### config.mk
export PLATFORM = asap7
export DESIGN_NAME = bypass_rf_flat
export DESIGN_NICKNAME = d
export VERILOG_FILES = /design/src/rtl/bypass_rf_if.sv /design/src/rtl/bypass_rf.sv /design/src/flat_wrapper.sv
export SDC_FILE = /design/constraint.sdc
export NUM_CORES = 1
export LEC_CHECK = 0
export ABC_AREA = 0
export BUFFER_PORTS_ARGS = -buffer_cell BUFx2_ASAP7_75t_R
export CAP_MARGIN = 20
export CORE_ASPECT_RATIO = 1.75
export CORE_MARGIN = 2
export CORE_UTILIZATION = 44
export CORNER = WC
export CTS_CLUSTER_DIAMETER = 15
export DETAILED_ROUTE_END_ITERATION = 6
export PLACE_DENSITY = 0.66
export SETUP_SLACK_MARGIN = 5.0
export SLEW_MARGIN = 20
export SYNTH_ARGS = -nofsm -noshare
export SYNTH_HDL_FRONTEND = slang
export SYNTH_SLANG_ARGS = --single-unit
### constraint.sdc
# times in ps, capacitances in fF
create_clock -name clock -period 745 [get_ports clock]
set_input_delay 111.75 -clock clock [delete_from_list [all_inputs] [get_ports clock]]
set_output_delay 111.75 -clock clock [all_outputs]
set_load 1 [all_outputs]
### src/rtl/bypass_rf_if.sv
`default_nettype none
// ============================================================================
// Module      : bypass_rf_if
// Description : Bundles the read, write and reservation signals of bypass_rf.
//               The master side (issue/producer logic) drives addresses, write
//               data and reservation requests. The slave side (the register
//               file) returns read data, busy flags, the reservation grant and
//               the pending-entry count.
// Ports       : src[read_ports]        read addresses            (master->slave)
//               dataout[read_ports]    read data                 (slave->master)
//               busy[read_ports]       source entry pending      (slave->master)
//               dst[write_ports]       write addresses           (master->slave)
//               datain[write_ports]    write data                (master->slave)
//               wr_en[write_ports]     per-port write enable     (master->slave)
//               rsv_en / rsv_dst       reservation request       (master->slave)
//               rsv_grant              reservation accepted      (slave->master)
//               pending_count          number of pending entries (slave->master)
// Revision    : 1.0 - initial release
// ============================================================================
interface bypass_rf_if #(
   parameter int entries       = 8,
   parameter int data_bus_size = 8,
   parameter int read_ports    = 2,
   parameter int write_ports   = 2
);
   localparam int c_addr_w = $clog2(entries);
   localparam int c_cnt_w  = $clog2(entries + 1);

   logic [read_ports-1:0][c_addr_w-1:0]       src;
   logic [read_ports-1:0][data_bus_size-1:0]  dataout;
   logic [read_ports-1:0]                     busy;
   logic [write_ports-1:0][c_addr_w-1:0]      dst;
   logic [write_ports-1:0][data_bus_size-1:0] datain;
   logic [write_ports-1:0]                    wr_en;
   logic                                      rsv_en;
   logic [c_addr_w-1:0]                       rsv_dst;
   logic                                      rsv_grant;
   logic [c_cnt_w-1:0]                        pending_count;

   modport master (
      output src, dst, datain, wr_en, rsv_en, rsv_dst,
      input  dataout, busy, rsv_grant, pending_count
   );

   modport slave (
      input  src, dst, datain, wr_en, rsv_en, rsv_dst,
      output dataout, busy, rsv_grant, pending_count
   );
endinterface
`default_nettype wire

### src/rtl/bypass_rf.sv
`default_nettype none
// ============================================================================
// Module      : bypass_rf
// Description : Multi-ported register file with optional same-cycle
//               write-to-read forwarding, an optional hardwired zero entry and
//               a per-entry "pending" scoreboard. A producer reserves an entry
//               (marking it pending); a later write to that entry delivers the
//               data and clears the pending bit. Readers see busy=1 while the
//               entry they address is still waiting for its producer.
// Ports       : clock  - rising-edge clock for all state
//               reset  - synchronous, active-high reset
//               bus    - bypass_rf_if.slave (read, write, reservation ports)
// Revision    : 1.0 - initial release
// ============================================================================
module bypass_rf #(
   parameter int entries       = 8,
   parameter int data_bus_size = 8,
   parameter int read_ports    = 2,
   parameter int write_ports   = 2,
   parameter int bypass        = 1,
   parameter int zero_reg      = 1
) (
   input  wire logic  clock,
   input  wire logic  reset,
   bypass_rf_if.slave bus
);
   localparam int c_addr_w = $clog2(entries);
   localparam int c_cnt_w  = $clog2(entries + 1);

   // ------------------------------------------------------------------------
   // State
   // ------------------------------------------------------------------------
   logic [data_bus_size-1:0] r_mem [entries];
   logic [entries-1:0]       r_pending;
   logic [c_cnt_w-1:0]       r_pending_count;

   // ------------------------------------------------------------------------
   // Combinational nets
   // ------------------------------------------------------------------------
   logic [entries-1:0]                        w_wr_hit;
   logic [data_bus_size-1:0]                  w_wr_data [entries];
   logic                                      w_rsv_grant;
   logic [entries-1:0]                        w_pending_nxt;
   logic [c_cnt_w-1:0]                        w_count_nxt;
   logic [read_ports-1:0][data_bus_size-1:0]  w_rd_data;
   logic [read_ports-1:0]                     w_rd_busy;

   // ------------------------------------------------------------------------
   // Write merge: ports are scanned in ascending order so that, when several
   // ports target the same entry, the highest-index port's data is the one
   // left in w_wr_data. Reset and the zero entry suppress the commit.
   // ------------------------------------------------------------------------
   always_comb begin
      w_wr_hit = '0;
      for (int e = 0; e < entries; e++) begin
         w_wr_data[e] = r_mem[e];
      end
      for (int j = 0; j < write_ports; j++) begin
         if (bus.wr_en[j] && !reset) begin
            w_wr_hit[bus.dst[j]]  = 1'b1;
            w_wr_data[bus.dst[j]] = bus.datain[j];
         end
      end
      if (zero_reg != 0) begin
         w_wr_hit[0] = 1'b0;
      end
   end

   // ------------------------------------------------------------------------
   // Reservation: refused while reset is high, when the entry already has an
   // outstanding producer (WAW stall), or when it targets the zero entry.
   // ------------------------------------------------------------------------
   always_comb begin
      w_rsv_grant = bus.rsv_en && !reset && !r_pending[bus.rsv_dst];
      if ((zero_reg != 0) && (bus.rsv_dst == '0)) begin
         w_rsv_grant = 1'b0;
      end
   end

   // ------------------------------------------------------------------------
   // Next pending vector. A committed write clears its entry, a granted
   // reservation sets its entry; the reservation is applied last so that a
   // same-cycle write plus reservation leaves the entry pending for the new
   // producer. The count is the population of the next vector, so it always
   // tracks the bits exactly and cannot wrap.
   // ------------------------------------------------------------------------
   always_comb begin
      w_count_nxt = '0;
      for (int e = 0; e < entries; e++) begin
         w_pending_nxt[e] = r_pending[e] && !w_wr_hit[e];
         if (w_rsv_grant && (bus.rsv_dst == c_addr_w'(e))) begin
            w_pending_nxt[e] = 1'b1;
         end
      end
      if (zero_reg != 0) begin
         w_pending_nxt[0] = 1'b0;
      end
      for (int e = 0; e < entries; e++) begin
         w_count_nxt = w_count_nxt + c_cnt_w'(w_pending_nxt[e]);
      end
   end

   // ------------------------------------------------------------------------
   // State update
   // ------------------------------------------------------------------------
   always_ff @(posedge clock) begin
      if (reset) begin
         for (int e = 0; e < entries; e++) begin
            r_mem[e] <= '0;
         end
         r_pending       <= '0;
         r_pending_count <= '0;
      end else begin
         for (int e = 0; e < entries; e++) begin
            if (w_wr_hit[e]) begin
               r_mem[e] <= w_wr_data[e];
            end
         end
         r_pending       <= w_pending_nxt;
         r_pending_count <= w_count_nxt;
      end
   end

   // ------------------------------------------------------------------------
   // Read ports. With forwarding enabled, a same-cycle write to the source
   // entry supplies the data directly (highest-index writer wins) and hides
   // the pending bit, since the producer is delivering right now. Forwarding
   // is disabled while reset is high because that write will not commit.
   // ------------------------------------------------------------------------
   always_comb begin
      for (int i = 0; i < read_ports; i++) begin
         w_rd_data[i] = r_mem[bus.src[i]];
         w_rd_busy[i] = r_pending[bus.src[i]];
         if ((bypass != 0) && !reset) begin
            for (int j = 0; j < write_ports; j++) begin
               if (bus.wr_en[j] && (bus.dst[j] == bus.src[i])) begin
                  w_rd_data[i] = bus.datain[j];
                  w_rd_busy[i] = 1'b0;
               end
            end
         end
         if ((zero_reg != 0) && (bus.src[i] == '0)) begin
            w_rd_data[i] = '0;
            w_rd_busy[i] = 1'b0;
         end
      end
   end

   assign bus.dataout       = w_rd_data;
   assign bus.busy          = w_rd_busy;
   assign bus.rsv_grant     = w_rsv_grant;
   assign bus.pending_count = r_pending_count;

endmodule
`default_nettype wire

### src/flat_wrapper.sv
// flat-port wrapper written by rule: the top's interface ports become plain ports
module bypass_rf_flat 
#(
   parameter int entries       = 8,
   parameter int data_bus_size = 8,
   parameter int read_ports    = 2,
   parameter int write_ports   = 2,
   parameter int bypass        = 1,
   parameter int zero_reg      = 1
)
  (clock, reset, bus_src, bus_dst, bus_datain, bus_wr_en, bus_rsv_en, bus_rsv_dst, bus_dataout, bus_busy, bus_rsv_grant, bus_pending_count);
  bypass_rf_if #(.entries(entries), .data_bus_size(data_bus_size), .read_ports(read_ports), .write_ports(write_ports)) bus_i ();
  input  wire logic clock;
  input  wire logic reset;
  input wire logic [$bits(bus_i.src)-1:0] bus_src;
  input wire logic [$bits(bus_i.dst)-1:0] bus_dst;
  input wire logic [$bits(bus_i.datain)-1:0] bus_datain;
  input wire logic [$bits(bus_i.wr_en)-1:0] bus_wr_en;
  input wire logic [$bits(bus_i.rsv_en)-1:0] bus_rsv_en;
  input wire logic [$bits(bus_i.rsv_dst)-1:0] bus_rsv_dst;
  output wire logic [$bits(bus_i.dataout)-1:0] bus_dataout;
  output wire logic [$bits(bus_i.busy)-1:0] bus_busy;
  output wire logic [$bits(bus_i.rsv_grant)-1:0] bus_rsv_grant;
  output wire logic [$bits(bus_i.pending_count)-1:0] bus_pending_count;
  assign bus_i.src = bus_src;
  assign bus_i.dst = bus_dst;
  assign bus_i.datain = bus_datain;
  assign bus_i.wr_en = bus_wr_en;
  assign bus_i.rsv_en = bus_rsv_en;
  assign bus_i.rsv_dst = bus_rsv_dst;
  assign bus_dataout = bus_i.dataout;
  assign bus_busy = bus_i.busy;
  assign bus_rsv_grant = bus_i.rsv_grant;
  assign bus_pending_count = bus_i.pending_count;
  bypass_rf #(.entries(entries), .data_bus_size(data_bus_size), .read_ports(read_ports), .write_ports(write_ports), .bypass(bypass), .zero_reg(zero_reg)) u_core (.clock(clock), .reset(reset), .bus(bus_i));
endmodule
==> flow_summary.ini <==
[place]
place_ws_ps = -7.25
dp_hpwl_um = 1990
port-buffer-count = 57
place_area_um2 = 86.8
gp_congestion = 0.611
placed_cells = 879

[worst_setup_path]
worstSetupPathType = in2reg
required_ps = 817
r2r_cells = 9
start_kind = primary input
r2r_start = u_core.r_pending[1]$_SDFF_PP0_
r2r_end = u_core.bus.pending_count[1]$_SDFF_PP0_
cp.arrival_ps = 733
rrSetupSlack_ps = 98
crit_path_end_kind = flip-flop
path_max_fanout = 5

[clock_tree]
htreeDepth = 3
cts_buffer_depth = 2
clkLatencyLatePin_ps = 93
path_clk_slew_ps = 35
cts-root-buf = BUFx4
cts_made_buffers = 9
cts_tree = done
cts_resized = 0
clock-sinks = 66
postCtsSetupBuffers = 0
hold_buffers = 0

[drt]
first_iter_violations = 313
routed_via_density = 8.07
routed_wl_um = 2520
ant_nets = 0
via_count = 7235
drt_pass1_iterations = 4
drc = 0
wire_per_inst_um = 2.81

[hold_path]
hold_end = u_core.r_mem[6][2]$_SDFFCE_PP0P_
min_delay_path_depth = 3
hp-start = bus_datain[10]
hp-class = in2reg

[synth]
synth.avg_cell_area_um2 = 0.112
synth-seq-cells = 66
synth_compound_area_frac = 0.347
synth.yosys.seq_area_share = 0.231
synthDistinctLibCells = 30
synthSimpleGateAreaFrac = 0.255
syn_inst = 741
syn_nets = 780
synth_fa_ha_area_frac = 0.00736
synth_comb_area_leader = compound AO/OA/AOI/OAI gates
yosys_warnings = 1
synth-xor-area-share = 0.0273
synthesis.area_um2 = 83.2

[sta]
hold_viol_final = 0
max_clock_freq_mhz = 1510
max-slew-margin-rel = 0.447
slew_viol_final = 0
finalCritPeriodShare = 0.887
period_needed_ps = 661
setup_ws_ps = 84.3
finalClockSkew_ps = 5.06
finalSetupViolCount = 0
tightest_slew_ps = 177
rsz0062_at_grt = false

[layout]
final_cell_area_um2 = 88.9
fin_cells = 897
final_nets = 799
final_cell_mix = BUFx2 (92), OA211x2 (91), AO21x1 (83), INVx1 (72), DFFHQNx1 (66)
fin_util = 0.484
insertedDiodeCount = 0
layout_commonest_cell = BUFx2
num-fill-cells = 999
drive_gt1_frac = 0.340
area_delta_synth_final_pct = 6.91

[global_routing]
grt_start_max_net_pins = 39
overflow = 0
first_global_vias = 6408
grt_pass1_wl_um = 3660
track_usage = 0.0926

[floorplanning]
die_h_um = 22.2
rows = 66
start_util = 0.453
die_w_um = 14.4
top_level_ports = 59
core-area_um2 = 184
die_area_um2 = 319

[power]
power.total_uw = 220
ir_drop_uv = 985
p_leak_uw = 1.05
power.density_nw_per_um2 = 2470

[job]
drv_cap = 0

[outcome]
outcome = finished, final reports clean
==> synth_stat cells <==
cell type / n / area, µm²
AND2x2: 10 / 0.875
BUFx3: 24 / 2.10
AO32x1: 2 / 0.233
OR4x1: 11 / 1.12
OAI21x1: 2 / 0.233
OA21x2: 22 / 2.25
AO21x1: 83 / 7.26
DFFHQNx1: 66 / 19.2
FAx1: 3 / 0.612
AND4x1: 7 / 0.714
XOR2x1: 2 / 0.350
BUFx6f: 7 / 1.02
INVx1: 77 / 3.37
AOI211x1: 8 / 1.40
AOI21x1: 26 / 3.03
BUFx2: 58 / 4.23
INVx4: 2 / 0.175
OR5x1: 5 / 0.583
OR3x1: 45 / 3.94
AND5x1: 5 / 0.583
AND3x1: 9 / 0.787
NOR3x1: 9 / 1.44
NAND2x1: 64 / 5.60
XOR2x2: 12 / 1.92
OA31x2: 1 / 0.219
OA211x2: 91 / 10.6
OR2x2: 4 / 0.350
NOR2x1: 60 / 5.25
AO221x1: 25 / 3.65
TIELOx1: 1 / 0.0437
==> report_power, final <==
part / total, µW / internal (µW) / switching [µW]
Combinational: 65.6 / 31.2 / 33.6
Sequential: 91.7 / 88.3 / 3.24
Clock: 62.3 / 30.8 / 31.5
Total: 220 / 150 / 68.3
==> layout make-up <==
| class | count | area [µm²] | share of cell area |
|---|---|---|---|
| Multi-Input combinational cell | 506 | 53.0 | 0.596 |
| Sequential cell | 66 | 19.2 | 0.216 |
| Timing Repair Buffer | 97 | 7.32 | 0.0823 |
| Tap cell | 132 | 3.85 | 0.0433 |
| Inverter | 79 | 3.69 | 0.0415 |
| Clock buffer | 13 | 1.56 | 0.0175 |
| Clock inverter | 3 | 0.219 | 0.00246 |
| Tie cell | 1 | 0.0437 | 0.000492 |
==> critical path: stages <==
cell    delay (ps)
BUFx2           35
INVx5           14
OR5x1           76
AND3x1          33
OR2x2           45
FAx1            99
XOR2x2          75
FAx1            92
OR2x2           56
FAx1            53
AND2x2          40
==> metrics by stage <==
| step | hold WS (ps) | TNS (ps) |
|---|---|---|
| after CTS | 55.4 | 0 |
| after floorplan | 117 | -150 |
| final | 56.6 | 0 |
| after global routing | 52.8 | 0 |
| after global placement | 121 | 0 |
| after detailed placement | 122 | -7.25 |
==> cells by family (layout without fill, tap and decap cells) <==
kind of cell	Yosys count	in the layout
fa+ha+maj	3	3
xor+xnor	14	14
compound gates	260	260
other cells	1	1
simple gates	229	229
flops	66	66
buf+inv	168	192
==> worst max path at each step <==
stage          startpoint                                     end  slack [ps]  cells past startpoint
6_report       bus_dst[0]  u_core.bus.pending_count[1]$_SDFF_PP0_          84                     11
3_5_place_dp   bus_dst[0]  u_core.bus.pending_count[1]$_SDFF_PP0_          -7                     11
4_1_cts        bus_dst[0]  u_core.bus.pending_count[1]$_SDFF_PP0_          93                     11
5_1_grt        bus_dst[0]  u_core.bus.pending_count[1]$_SDFF_PP0_          71                     11
3_3_place_gp   bus_dst[0]  u_core.bus.pending_count[1]$_SDFF_PP0_           7                     11
2_1_floorplan  bus_dst[0]  u_core.bus.pending_count[2]$_SDFF_PP0_         -71                     14
==> per-layer routing <==
metal | wire (µm) | GRT usage | part of all wire
M5 | 123 | 0.0321 | 0.049
M7 | 1 | 0.00196 | 0.00040
M4 | 272 | 0.0229 | 0.11
M6 | 0 | 0 | 0
M2 | 804 | 0.184 | 0.32
M3 | 1320 | 0.205 | 0.52
==> state kept, by name, indices dropped and copies added, names as in the netlist <==
name                      count
u_core.r_pending              7
u_core.r_mem                 56
u_core.bus.pending_count      3
(Power assumes the default switching activity.)
